File: src/rtl/sar_avg_sched.sv
// sar_avg_sched: schedules periodic SAR start pulses and averages 2^AVG_LOG2 results per output.
// Define AVG_ROUND_EN for round-half-up averaging; without it the average truncates.
module sar_avg_sched #(
  parameter int ADC_WIDTH = 8,
  parameter int AVG_LOG2  = 2,
  parameter int PERIOD    = 16,
  parameter int TIMEOUT   = 32
) (
  input  logic                 clk,
  input  logic                 rst,
  input  logic                 enable,
  output logic                 start,
  input  logic                 den,
  input  logic [ADC_WIDTH-1:0] din,
  output logic [ADC_WIDTH-1:0] avg_data,
  output logic                 avg_valid,
  input  logic                 avg_ready,
  output logic                 overrun,
  output logic                 timeout,
  input  logic                 clr_err
);
  localparam int PCW  = (PERIOD > 1) ? $clog2(PERIOD) : 1;
  localparam int TCW  = (TIMEOUT > 1) ? $clog2(TIMEOUT) : 1;
  localparam int SCW  = (AVG_LOG2 > 0) ? AVG_LOG2 : 1;
  localparam int ACCW = ADC_WIDTH + AVG_LOG2;
  localparam int SUMW = ACCW + 1;
  localparam logic [PCW-1:0] P_LAST = PCW'(PERIOD - 1);
  localparam logic [TCW-1:0] T_LAST = TCW'(TIMEOUT - 1);
  localparam logic [SCW-1:0] S_LAST = SCW'((1 << AVG_LOG2) - 1);
`ifdef AVG_ROUND_EN
  localparam logic [SUMW-1:0] RND = SUMW'((1 << AVG_LOG2) >> 1);
`else
  localparam logic [SUMW-1:0] RND = '0;
`endif

  typedef enum logic {ST_IDLE = 1'b0, ST_WAIT = 1'b1} state_t;

  state_t               state_q, state_d;
  logic [PCW-1:0]       pcnt_q, pcnt_d;
  logic [TCW-1:0]       tcnt_q, tcnt_d;
  logic [SCW-1:0]       scnt_q, scnt_d;
  logic [ACCW-1:0]      acc_q, acc_d;
  logic                 start_q, start_d;
  logic [ADC_WIDTH-1:0] avg_data_q, avg_data_d;
  logic                 avg_valid_q, avg_valid_d;
  logic                 overrun_q, overrun_d;
  logic                 timeout_q, timeout_d;

  logic            go_wait, sample, tmo_hit, blk_done;
  logic [SUMW-1:0] sum, shifted;
  logic            unused_hi;

  always_ff @(posedge clk) begin
    if (rst) begin
      state_q     <= ST_IDLE;
      pcnt_q      <= '0;
      tcnt_q      <= '0;
      scnt_q      <= '0;
      acc_q       <= '0;
      start_q     <= 1'b0;
      avg_data_q  <= '0;
      avg_valid_q <= 1'b0;
      overrun_q   <= 1'b0;
      timeout_q   <= 1'b0;
    end else begin
      state_q     <= state_d;
      pcnt_q      <= pcnt_d;
      tcnt_q      <= tcnt_d;
      scnt_q      <= scnt_d;
      acc_q       <= acc_d;
      start_q     <= start_d;
      avg_data_q  <= avg_data_d;
      avg_valid_q <= avg_valid_d;
      overrun_q   <= overrun_d;
      timeout_q   <= timeout_d;
    end
  end

  assign go_wait  = (state_q == ST_IDLE) && enable && (pcnt_q == P_LAST);
  assign sample   = (state_q == ST_WAIT) && den;
  assign tmo_hit  = (state_q == ST_WAIT) && !den && (tcnt_q == T_LAST);
  assign blk_done = sample && (scnt_q == S_LAST);

  // Sum is one bit wider than acc so the rounding add can never wrap.
  assign sum       = SUMW'(acc_q) + SUMW'(din) + RND;
  assign shifted   = sum >> AVG_LOG2;
  assign unused_hi = ^shifted[SUMW-1:ADC_WIDTH];

  always_comb begin
    state_d = state_q;
    case (state_q)
      ST_IDLE: if (go_wait) state_d = ST_WAIT;
      ST_WAIT: if (sample || tmo_hit) state_d = ST_IDLE;
      default: state_d = ST_IDLE;
    endcase
  end

  always_comb begin
    start_d = go_wait;

    // pcnt keeps running through WAIT so start-to-start spacing stays PERIOD.
    pcnt_d = pcnt_q;
    if (!enable || go_wait) pcnt_d = '0;
    else if (pcnt_q != P_LAST) pcnt_d = pcnt_q + PCW'(1);

    tcnt_d = tcnt_q;
    if (go_wait) tcnt_d = '0;
    else if ((state_q == ST_WAIT) && (tcnt_q != T_LAST)) tcnt_d = tcnt_q + TCW'(1);

    acc_d  = acc_q;
    scnt_d = scnt_q;
    if (blk_done) begin
      acc_d  = '0;
      scnt_d = '0;
    end else if (sample) begin
      acc_d  = acc_q + ACCW'(din);
      scnt_d = scnt_q + SCW'(1);
    end
    if ((sample || tmo_hit) && !enable) begin
      acc_d  = '0;
      scnt_d = '0;
    end

    avg_data_d  = blk_done ? shifted[ADC_WIDTH-1:0] : avg_data_q;
    avg_valid_d = blk_done || (avg_valid_q && !avg_ready);
    overrun_d   = (blk_done && avg_valid_q && !avg_ready) || (overrun_q && !clr_err);
    timeout_d   = tmo_hit || (timeout_q && !clr_err);
  end

  assign start     = start_q;
  assign avg_data  = avg_data_q;
  assign avg_valid = avg_valid_q;
  assign overrun   = overrun_q;
  assign timeout   = timeout_q;

endmodule

File: config.mk
export PLATFORM = ihp-sg13g2
export DESIGN_NAME = sar_avg_sched
export DESIGN_NICKNAME = d
export VERILOG_FILES = /design/src/rtl/sar_avg_sched.sv
export SDC_FILE = /design/constraint.sdc
export NUM_CORES = 1
export LEC_CHECK = 0
export ABC_AREA = 1
export BUFFER_PORTS_ARGS = -buffer_cell sg13g2_buf_2
export CORE_MARGIN = 20
export CORE_UTILIZATION = 61
export CTS_CLUSTER_SIZE = 4
export DETAILED_ROUTE_END_ITERATION = 12
export GPL_ROUTABILITY_DRIVEN = 0
export PLACE_DENSITY = 0.83
export SLEW_MARGIN = 20
export SYNTH_ARGS = -nofsm -noshare
export SYNTH_HDL_FRONTEND = slang
export SYNTH_SLANG_ARGS = --single-unit
File: constraint.sdc
create_clock -name clk -period 2.08 [get_ports clk]
set_input_delay 0.416 -clock clk [delete_from_list [all_inputs] [get_ports clk]]
set_output_delay 0.416 -clock clk [all_outputs]
set_load 0.1 [all_outputs]
## After elaboration in Yosys (flattened, before gate mapping)

Cells that the tools add are included.

- Flip-flop bits (word level): 34
- Input bits: 14
- Output and inout bits: 12
- Word-level logic and storage cells: 49

- $add $sub $neg: 5
- Equality and inequality tests: 5
- Multiplexer cells: 3
- Bitwise logic cells: 1
- Reduce and logical (&&, ||, !) cells: 25

Operator list:

| kind | count |
|---|---|
| $add A10 B8 Y10 | 2 |
| $logic_and A1 B1 Y1 | 13 |
| $add A5 B1 Y5 const B | 1 |
| $eq A5 B5 Y1 const B | 1 |
| $logic_or A1 B1 Y1 | 5 |
| $ne A5 B5 Y1 const B | 1 |
| $add A4 B1 Y4 const B | 1 |
| $eq A4 B4 Y1 const B | 1 |
| $logic_not A1 Y1 | 4 |
| $ne A4 B4 Y1 const B | 1 |
| $reduce_or A2 Y1 | 2 |
| $reduce_or A3 Y1 | 1 |
| $add A2 B1 Y2 const B | 1 |
| $eq A2 B2 Y1 const B | 1 |
| $mux W1 | 2 |
| $pmux W1 S2 | 1 |
| $not A1 Y1 | 1 |

## Depth between registers and ports, before layout

Gate-level depths: netlist of the first run.

- Depth after elaboration: 6
- Gate-level depth with buffers: 14
- Depth with buffers taken out: 14

## Least setup slack after synthesis of the first run

Ideal clock, no wire load.

- Path kind: input -> register
- Start: input din[0]
- End: register avg_data_q[7], in the netlist avg_data[7]
- Setup time: 0.124 ns
- Arrival: 1.271 ns
- Slack: 0.684 ns
- Stages on the path: 14
- Path buffers: 0
- Cells stage by stage: nand2_2 o21ai_1 nand2_1 nand2_2 nand2_2 nand2_2 nand2_2 nand2_2 nand3_1 nand2_2 nand3_1 nand2_1 nand2_2 a21oi_2

- Longest elaborated chain between the ends: 1

Ends and longest elaborated chain:

| element | line | source |
|---|---|---|
| start, declared | 14 | `input logic [ADC_WIDTH-1:0] din,` |
| $add A10 B8 Y10 | 85 | `assign sum = SUMW'(acc_q) + SUMW'(din) + RND;` |
| end signal, assigned | 72 | `avg_data_q <= avg_data_d;` |
| end, declared | 44 | `logic [ADC_WIDTH-1:0] avg_data_q, avg_data_d;` |

Every way passes these cells.
A chain may end at the register's enable or synchronous reset.

## Worst setup path in the final report of the first run

- Start: input din[0]
- End: register acc_q[9]

- Longest elaborated chain between the ends: 1

Ends and longest elaborated chain:

| element | line | source |
|---|---|---|
| $add A10 B8 Y10 | 116 | `acc_d = acc_q + ACCW'(din);` |
| end signal, assigned | 59 | `acc_q <= '0;` |
| end signal, assigned | 70 | `acc_q <= acc_d;` |
| end, declared | 42 | `logic [ACCW-1:0] acc_q, acc_d;` |

Every way passes these cells.

==> results of run 1 <==
-- kinds of logic after synthesis --
family	after synthesis	share of synthesized area (%)
other	1	0.231
buffers and inverters	30	6.29
AO/OA/AOI/OAI	52	15.4
AND/OR/NAND/NOR	76	20.4
flip-flops	34	53.0
XOR/XNOR	10	4.62
-- layout by cell type (no fill, tap or decap) --
cell type   n
buf_1       5
and2_1      1
tiehi      34
o21ai_1    21
inv_1      31
nor2_2      2
nand4_1     1
nand3b_1    1
a21oi_2     2
dfrbpq_1   34
inv_2       2
buf_4       9
nor2_1     14
buf_2      25
or2_1       2
and3_1      1
a21oi_1    28
xor2_1      5
nand3_1     5
nand2_1    28
nand2b_1    5
nor3_1      4
nand2_2     9
a22oi_1     1
xnor2_1     5
nor2b_1     3
-- routing by layer --
metal | up-vias | GRT usage, % | wire [um]
Metal3 | 31 | 8.61 | 2050
Metal1 | 790 | - | -
Metal4 | 0 | 0 | 112
Metal5 | - | 0 | 0
Metal2 | 576 | 16.2 | 2710
-- layout make-up --
type	instances	share of cell area, %
inverters	27	4.00
multi-input cells	138	33.8
clock inverters	6	0.868
repair buffers	30	6.99
flip-flops and latches	34	44.3
tie cells	34	6.56
clock buffers	9	3.47
-- worst paths after layout --
path,from,to
hold / removal,pcnt_q[3],pcnt_q[3]
setup / recovery,din[0],acc_q[9]
hold reg to reg,pcnt_q[3],pcnt_q[3]
setup reg to reg,acc_q[0],acc_q[9]
-- critical path, delay by kind of cell --
kind	cells	cell delay, ps
simple gates	12	820
compound gates	2	210
buf+inv	1	70
-- flip-flops by register name, summed over array words and instances (netlist names) --
signal     cells
avg_valid      1
scnt_q         2
avg_data       8
timeout        1
acc_q         10
overrun        1
start          1
pcnt_q         4
state_q        1
tcnt_q         5
-- where the power goes --
| part | switching [mW] | total, mW | internal (mW) |
|---|---|---|---|
| Combinational | 0.0269 | 0.0408 | 0.0139 |
| Clock | 0.159 | 0.326 | 0.167 |
| Sequential | 0.000847 | 0.885 | 0.884 |
| Total | 0.187 | 1.25 | 1.07 |
==> reports/metrics.csv, run 1 <==
stage,metric,value,unit
finish,Post-Layout Cell Count,278,
clock_network,Hold Buf Count CTS,0,
clock_network,CTS sink cnt,34,
hold_path,HP Class,flip-flop to flip-flop,
clock_network,# H-tree levels,3,
clock_network,clk buf depth,2,
floorplanning,DIE HEIGHT,112,um
timing,pins over their fanout limit,0,
clock_network,Post-CTS Setup Bufs,0,
route,final wirelength,4870,um
timing,RSZ-0062 raised after global routing,no,
grt,largest net degree at the start of global routing,9,
timing,Worst-Margin Slew,218,ps
worst_setup_path,critical path class,input pin to flip-flop,
timing,fin crit period,1400,ps
floorplanning,I/O pin cnt,26,
grt,first-pass GRT wire length,8130,um
worst_setup_path,FF-to-FF path depth,14,
finish,share of cells above drive strength 1,17.6,%
placement,post-DP HPWL,3860,um
finish,nets@finish,288,
finish,area occupied by multi-input gates,0.00127,mm2
clock_network,clock buffer count from CTS,9,
clock_network,clock latency on the worst-skew pair,220,ps
logic_synthesis,sequential area share after synthesis,53.0,%
logic_synthesis,count of cell types in the netlist,26,
grt,Total GRT Usage,5.95,%
route,post-DR vias/cell,5.03,
timing,period utilisation layout,67.5,%
worst_setup_path,worst-path fanout max,3,
route,initial DRC count,54,
worst_setup_path,Worst Setup End Kind,flip-flop,
logic_synthesis,ranking of synthesized cells by area,"dfrbpq_1 (53%), a21oi_1 (8.1%), nand2_1 (6.5%)",
logic_synthesis,Synth Flop Type,dfrbpq_1,
worst_setup_path,WP data required,2180,ps
worst_setup_path,Worst setup SP type,input pin,
grt,initial antenna violation count,0,
finish,# diodes,0,
logic_synthesis,area share of the largest cell type after synthesis,53.0,%
placement,Area after DPL,0.00360,mm2
power,Overall Power,1.25,mW
logic_synthesis,most frequent cells after synthesis,"dfrbpq_1 (34), a21oi_1 (28), nand2_1 (28)",
logic_synthesis,Seq cells post-synth,34,
timing,Setup WS post-layout,675,ps
route,vias,1397,
clock_network,CTS tree,built,
route,drc violations,0,
route,First-pass DRT Iterations,4,
worst_setup_path,Worst EP arrival,1500,ps
logic_synthesis,Mapped Avg Cell Area,15.5,um2
floorplanning,tap cells,0,
timing,Fin. Hold Viols,0,
placement,# port buffers,25,
grt,overflow left after global routing,0,
floorplanning,Starting Density,64.6,%
timing,Final Skew,6.12,ps
hold_path,WHS Path Cells,2,
logic_synthesis,yosys warns,1,
finish,Area Growth Syn to Fin,19.7,%
finish,Finished Cell Area,0.00376,mm2
logic_synthesis,"count leader, synth",dfrbpq_1,
clock_network,Clock Pin Slew Worst Setup and Hold Paths,40,ps
timing,worst hold margin,300,ps
floorplanning,core box area,0.00487,mm2
worst_setup_path,worst path cell trace,buf_2 -> nand2_2 -> o21ai_1 -> nand2_1 -> nand2_2 -> nand2_2 -> nand2_2 -> nand2_2 -> nand2_2 -> nand3_1 -> nand2_2 -> nand3_1 -> nand2_1 -> nand2_2 -> a21oi_2,
timing,Max Transition Viols Final,0,
placement,DP Worst Slack,487,ps
power,PwrDens,333,mW/mm2
timing,count of final setup violators,0,
worst_setup_path,critical path's slowest cell,o21ai_1,
route,post-route ant nets,0,
run_status,status,"complete, no violations",
finish,Seq. cell area,0.00167,mm2
timing,worst rel slew slack,91.3,%
power,VDD IR max,0.00264,V
run,Max Cap Viol,0,
timing,maximum clock rate,712,MHz
floorplanning,full die area,0.0125,mm2
route,post-DR wirelength/cell,17.5,um
worst_setup_path,Critical Path Most Common Cell,nand2_2,
logic_synthesis,Synth Instances,203,
worst_setup_path,Worst R2R Setup Slack,720,ps
logic_synthesis,"area leader, netlist",dfrbpq_1,
finish,Final Core Density,77.3,%
placement,placed insts,263,
grt,number of global-route vias before repair,1433,
floorplanning,num rows,18,
logic_synthesis,"Cell Area, Synth",0.00314,mm2
clock_network,CTS root buf,buf_4,
finish,fillers,218,
worst_setup_path,Slowest Stage Delay on Critical Path,140,ps
timing,post-route setup TNS,0,ps
clock_network,post-cts sizing count,0,
floorplanning,Die X,112,um
power,Pleak,87.8,nW
Power figures use the tool's default switching activity.
==> run 2: changes to the inputs <==
--- a/config.mk
+++ b/config.mk
@@ -8,11 +8,11 @@
 export ABC_AREA = 1
 export BUFFER_PORTS_ARGS = -buffer_cell sg13g2_buf_2
 export CORE_MARGIN = 20
-export CORE_UTILIZATION = 61
+export CORE_UTILIZATION = 57
 export CTS_CLUSTER_SIZE = 4
 export DETAILED_ROUTE_END_ITERATION = 12
 export GPL_ROUTABILITY_DRIVEN = 0
-export PLACE_DENSITY = 0.83
+export PLACE_DENSITY = 0.78
 export SLEW_MARGIN = 20
 export SYNTH_ARGS = -nofsm -noshare
 export SYNTH_HDL_FRONTEND = slang
==> constraint.sdc (replaced) <==
create_clock -name clk -period 1.43 [get_ports clk]
set_input_delay 0.286 -clock clk [delete_from_list [all_inputs] [get_ports clk]]
set_output_delay 0.286 -clock clk [all_outputs]
set_load 0.1 [all_outputs]
==> reports/metrics.csv, run 2 (synthesized netlist as in run 1, its figures left out) <==
stage,metric,value,unit
finish,most frequent cells in the layout,"dfrbpq_1 (34), tiehi (34), inv_1 (31), nand2_1 (28), a21oi_1 (28)",
floorplanning,num rows,18,
timing,Setup WS post-layout,185,ps
finish,Final Core Density,75.1,%
finish,share of cells above drive strength 1,18.2,%
grt,Total GRT Usage,5.57,%
timing,count of final setup violators,0,
finish,fillers,253,
power,Net Sw Frac,14.5,%
finish,Seq. cell area,0.00167,mm2
worst_setup_path,worst path cell trace,nand2_2 -> o21ai_1 -> nand2_1 -> nand2_2 -> nand2_2 -> nand2_2 -> nand2_2 -> nand2_2 -> nand3_1 -> nand2_2 -> nand3_1 -> nand2_1 -> nand2_2 -> a21oi_2,
worst_setup_path,Worst EP arrival,1340,ps
clock_network,Clock Pin Slew Worst Setup and Hold Paths,40,ps
power,VDD IR max,0.00704,V
timing,Fin. Hold Viols,0,
finish,Area Growth Syn to Fin,20.3,%
power,PwrDens,480,mW/mm2
worst_setup_path,critical path's slowest cell,dfrbpq_1,
worst_setup_path,Worst Setup End Kind,flip-flop,
clock_network,Hold Buf Count CTS,0,
route,final wirelength,4720,um
clock_network,clock buffer count from CTS,9,
route,vias,1400,
finish,Biggest register,acc_q,
placement,DP Worst Slack,20.6,ps
run,Max Cap Viol,0,
clock_network,post-cts sizing count,0,
grt,initial antenna violation count,0,
worst_setup_path,CP top delay family,simple AND/OR/NAND/NOR gates,
power,Sw Pwr,0.264,mW
clock_network,CTS root buf,buf_4,
route,post-DR vias/cell,5.00,
finish,max reg flops,10,
clock_network,clock latency on the worst-skew pair,220,ps
floorplanning,I/O pin cnt,26,
timing,RSZ-0062 raised after global routing,no,
grt,largest net degree at the start of global routing,9,
worst_setup_path,worst-path fanout max,3,
timing,worst rel slew slack,91.2,%
power,Gate power share,3.3,%
finish,area occupied by multi-input gates,0.00127,mm2
timing,post-route setup TNS,0,ps
worst_setup_path,CP bufs+invs,0,
floorplanning,DIE HEIGHT,114,um
route,initial DRC count,51,
clock_network,clk buf depth,2,
worst_setup_path,Critical Path Most Common Cell,nand2_2,
run_status,status,"complete, no violations",
timing,Max Transition Viols Final,0,
clock_network,Post-CTS Setup Bufs,0,
timing,period utilisation layout,87.0,%
timing,Worst-Margin Slew,222,ps
worst_setup_path,critical path class,flip-flop to flip-flop,
route,drc violations,0,
finish,nets@finish,290,
timing,Final Skew,3.22,ps
worst_setup_path,Worst setup SP type,flip-flop,
floorplanning,tap cells,0,
floorplanning,core box area,0.00503,mm2
timing,maximum clock rate,803,MHz
clock_network,CTS tree,built,
clock_network,CTS sink cnt,34,
grt,first-pass GRT wire length,7830,um
clock_network,# H-tree levels,3,
timing,fin crit period,1240,ps
grt,number of global-route vias before repair,1454,
timing,pins over their fanout limit,0,
placement,post-DP HPWL,3810,um
grt,overflow left after global routing,0,
route,First-pass DRT Iterations,4,
worst_setup_path,WP data required,1530,ps
placement,# port buffers,25,
route,post-route ant nets,0,
floorplanning,Die X,114,um
route,post-DR wirelength/cell,16.8,um
worst_setup_path,Slowest Stage Delay on Critical Path,200,ps
power,Clk pwr share,25.7,%
power,internal cell power,1.55,mW
power,Pleak,91.4,nW
floorplanning,full die area,0.0131,mm2
floorplanning,Starting Density,62.5,%
power,sequential share of power,71.0,%
finish,# diodes,0,
hold_path,HP Class,input pin to flip-flop,
[run 2: routing by layer]
layer | GRT usage [%] | vias to the layer above | wire (um)
Metal5 | 0 | - | 0
Metal4 | 0 | 0 | 77
Metal3 | 9.17 | 14 | 2030
Metal1 | - | 801 | -
Metal2 | 13.6 | 585 | 2610
[run 2: cell type report]
cell class | count | area share [%]
clock inverter | 6 | 0.864
tie | 34 | 6.53
inverter | 27 | 3.98
timing repair buffer | 32 | 7.44
multi-input combinational | 138 | 33.7
sequential | 34 | 44.1
clock buffer | 9 | 3.46
[run 2: stage by stage]
step | instances | total power [mW] | cell area (um2) | hold slack, ps
3_3_place_gp | 265 | 1.36 | 3620 | 283
3_5_place_dp | 265 | 1.36 | 3620 | 285
2_1_floorplan | 236 | 1.34 | 3380 | 270
4_1_cts | 280 | 1.82 | 3780 | 209
6_report | 280 | 1.81 | 3780 | 218
5_1_grt | 280 | 1.87 | 3780 | 198
[run 2: worst reg2reg max path: stages (launching register included)]
cell,delay (ps)
dfrbpq_1,200
nand2_2,60
o21ai_1,110
nand2_1,80
nand2_2,50
nand2_2,50
nand2_2,40
nand2_2,50
nand2_2,40
nand3_1,100
nand2_2,60
nand3_1,100
nand2_1,70
nand2_2,70
a21oi_2,60
[run 2: path summary, 6_finish.rpt]
path | cells after the start | to | startpoint | slack, ps
worst max register to register | 14 | avg_data[7] | acc_q[0] | 190
worst min-delay path | 2 | overrun | rst | 220
worst max-delay path | 14 | avg_data[7] | acc_q[0] | 190
worst min register to register | 2 | pcnt_q[3] | pcnt_q[3] | 290
[run 2: power groups by stage]
stage / logic, mW / clock network (mW) / registers, mW
4_1_cts: 0.0580 / 0.479 / 1.29
5_1_grt: 0.0688 / 0.518 / 1.29
2_1_floorplan: 0.0382 / 0 / 1.30
3_5_place_dp: 0.0578 / 0 / 1.30
3_3_place_gp: 0.0573 / 0 / 1.30
6_report: 0.0601 / 0.465 / 1.29
==> run 3: changes to the inputs <==
--- a/config.mk
+++ b/config.mk
@@ -5,14 +5,14 @@
 export SDC_FILE = /design/constraint.sdc
 export NUM_CORES = 1
 export LEC_CHECK = 0
-export ABC_AREA = 1
 export BUFFER_PORTS_ARGS = -buffer_cell sg13g2_buf_2
 export CORE_MARGIN = 20
-export CORE_UTILIZATION = 57
+export CORE_UTILIZATION = 59
+export CTS_BUF_LIST = sg13g2_buf_4 sg13g2_buf_8
 export CTS_CLUSTER_SIZE = 4
 export DETAILED_ROUTE_END_ITERATION = 12
 export GPL_ROUTABILITY_DRIVEN = 0
-export PLACE_DENSITY = 0.78
+export PLACE_DENSITY = 0.8
 export SLEW_MARGIN = 20
 export SYNTH_ARGS = -nofsm -noshare
 export SYNTH_HDL_FRONTEND = slang
==> reports/metrics.csv, run 3 <==
stage,metric,value,unit
floorplanning,num rows,19,
finish,Biggest register,acc_q,
floorplanning,full die area,0.0137,mm2
worst_setup_path,critical path's slowest cell,dfrbpq_1,
placement,post-DP HPWL,4570,um
worst_setup_path,CP top delay family,simple AND/OR/NAND/NOR gates,
floorplanning,Starting Density,63.8,%
route,DR WL Metal3,2680,um
worst_setup_path,CP bufs+invs,1,
placement,# port buffers,25,
grt,number of global-route vias before repair,1730,
floorplanning,tap cells,0,
timing,worst rel slew slack,90.7,%
clock_network,CTS tree,built,
timing,count of final setup violators,0,
clock_network,clock latency on the worst-skew pair,230,ps
worst_setup_path,worst-path fanout max,6,
grt,overflow left after global routing,0,
logic_synthesis,ranking of synthesized cells by area,"dfrbpq_1 (47%), nor2_1 (7.2%), nand2_1 (5.6%)",
grt,first-pass GRT wire length,9740,um
run_status,status,"complete, no violations",
route,initial DRC count,106,
run,Max Cap Viol,0,
logic_synthesis,area share of the largest cell type after synthesis,47.3,%
route,WL Metal2,3020,um
timing,Fin. Hold Viols,0,
logic_synthesis,Synth Instances,229,
worst_setup_path,Worst Setup End Kind,flip-flop,
worst_setup_path,FF-to-FF path depth,8,
hold_path,WHS Path Cells,2,
logic_synthesis,Mapped Avg Cell Area,15.4,um2
logic_synthesis,Seq cells post-synth,34,
finish,most frequent cells in the layout,"nor2_1 (34), tiehi (34), dfrbpq_1 (32), buf_2 (30), nand2_1 (27)",
finish,Post-Layout Cell Count,320,
power,PwrDens,426,mW/mm2
timing,maximum clock rate,742,MHz
worst_setup_path,Worst EP arrival,1450,ps
finish,nets@finish,330,
worst_setup_path,Slowest Stage Delay on Critical Path,220,ps
logic_synthesis,most frequent cells after synthesis,"nor2_1 (35), dfrbpq_1 (34), nand2_1 (27)",
placement,placed insts,303,
timing,period utilisation layout,94.2,%
clock_network,Clock Pin Slew Worst Setup and Hold Paths,40,ps
route,First-pass DRT Iterations,4,
logic_synthesis,sequential area share after synthesis,47.3,%
logic_synthesis,"Cell Area, Synth",0.00352,mm2
route,final wirelength,5900,um
grt,largest net degree at the start of global routing,9,
clock_network,clock buffer count from CTS,9,
timing,RSZ-0062 raised after global routing,yes,
logic_synthesis,Synth Flop Type,dfrbpq_1,
power,VDD IR max,0.00378,V
worst_setup_path,worst path cell trace,nor2_1 -> or2_1 -> nor3_1 -> a221oi_1 -> buf_2 -> and4_1 -> nor4_2 -> nand2b_1,
route,post-route ant nets,0,
timing,Worst-Margin Slew,234,ps
route,post-DR wirelength/cell,18.4,um
logic_synthesis,"count leader, synth",nor2_1,
finish,Area Growth Syn to Fin,22.6,%
power,Pleak,94.2,nW
floorplanning,core box area,0.00552,mm2
floorplanning,Die X,117,um
clock_network,# H-tree levels,3,
route,post-DR vias/cell,5.42,
worst_setup_path,critical path class,flip-flop to flip-flop,
timing,Max Transition Viols Final,0,
finish,max reg flops,10,
logic_synthesis,yosys warns,1,
grt,Total GRT Usage,6.32,%
route,vias,1733,
finish,share of cells above drive strength 1,14.7,%
route,drc violations,0,
route,Detail Route Metal4 WL,204,um
worst_setup_path,WP data required,1540,ps
worst_setup_path,CP Depth,8,
clock_network,Hold Buf Count CTS,0,
finish,# diodes,0,
timing,Final Skew,8.77,ps
worst_setup_path,Worst setup SP type,flip-flop,
logic_synthesis,"area leader, netlist",dfrbpq_1,
timing,fin crit period,1350,ps
floorplanning,I/O pin cnt,26,
finish,fillers,251,
logic_synthesis,count of cell types in the netlist,29,
timing,pins over their fanout limit,0,
hold_path,HP Class,input pin to flip-flop,
timing,post-route setup TNS,0,ps
clock_network,clk buf depth,2,
clock_network,CTS root buf,buf_4,
grt,initial antenna violation count,0,
clock_network,CTS sink cnt,34,
floorplanning,DIE HEIGHT,117,um
run 3: cell types whose count changed in the layout (fill, tap and decap cells not counted), moves of 5 or more:
cell / delta
a21oi_1: -13
a221oi_1: +5
and2_1: +7
buf_1: +15
inv_1: -18
nand2_2: -9
nor2_1: +20
xnor2_1: +7
run 3: repair_timing:
item / in CTS / in global routing
resized for setup: 0 / 9
setup endpoints to repair: 0 / 5
setup buffers: 0 / 2
run 3: power by group:
part | internal, mW | total (mW) | switching [mW]
Clock | 0.243 | 0.477 | 0.234
Combinational | 0.0257 | 0.0728 | 0.0470
Sequential | 1.29 | 1.29 | 0.00107
run 3: worst paths after layout:
path,startpoint,endpoint,slack (ps)
worst max-delay path,acc_q[5],acc_q[7],80
worst min-delay path,den,state_q,240
worst max register to register,acc_q[5],acc_q[7],80
worst min register to register,pcnt_q[0],pcnt_q[0],290
run 3: area by class of cell:
| type | instances | area [um2] | area share [%] |
|---|---|---|---|
| flip-flops and latches | 34 | 1670 | 38.7 |
| tie cells | 34 | 247 | 5.71 |
| clock inverters | 6 | 32.7 | 0.756 |
| inverters | 7 | 38.1 | 0.882 |
| clock buffers | 9 | 131 | 3.03 |
| repair buffers | 50 | 417 | 9.66 |
| multi-input cells | 180 | 1780 | 41.3 |
run 3: kinds of logic after synthesis:
family	count (synthesis)	synth area share, %
XOR/XNOR	20	8.24
AND/OR/NAND/NOR	113	28.0
other	1	0.206
multiplexers	1	0.515
flip-flops	34	47.3
buffers and inverters	14	2.58
AO/OA/AOI/OAI	46	13.2
run 3: metrics by stage:
step / power [mW] / hold slack [ps] / worst slack (ps) / area (um2) / util [%]
finish: 1.84 / 244 / 83.0 / 4320 / 78.3
global route: 1.89 / 240 / -25.9 / 4320 / 78.3
CTS: 1.85 / 240 / 56.5 / 4270 / 77.4
detailed placement: 1.37 / 285 / -39.7 / 4110 / 74.4
global placement: 1.37 / 277 / -6.82 / 4110 / 74.4
floorplan: 1.34 / 262 / 35.8 / 3760 / -
run 3: layer usage:
metal	part of all wire, %	GRT usage, %	vias up
Metal3	45	10.1	39
Metal4	3.5	0	0
Metal2	51	15.9	740
Metal5	0	0	-
Metal1	-	-	954
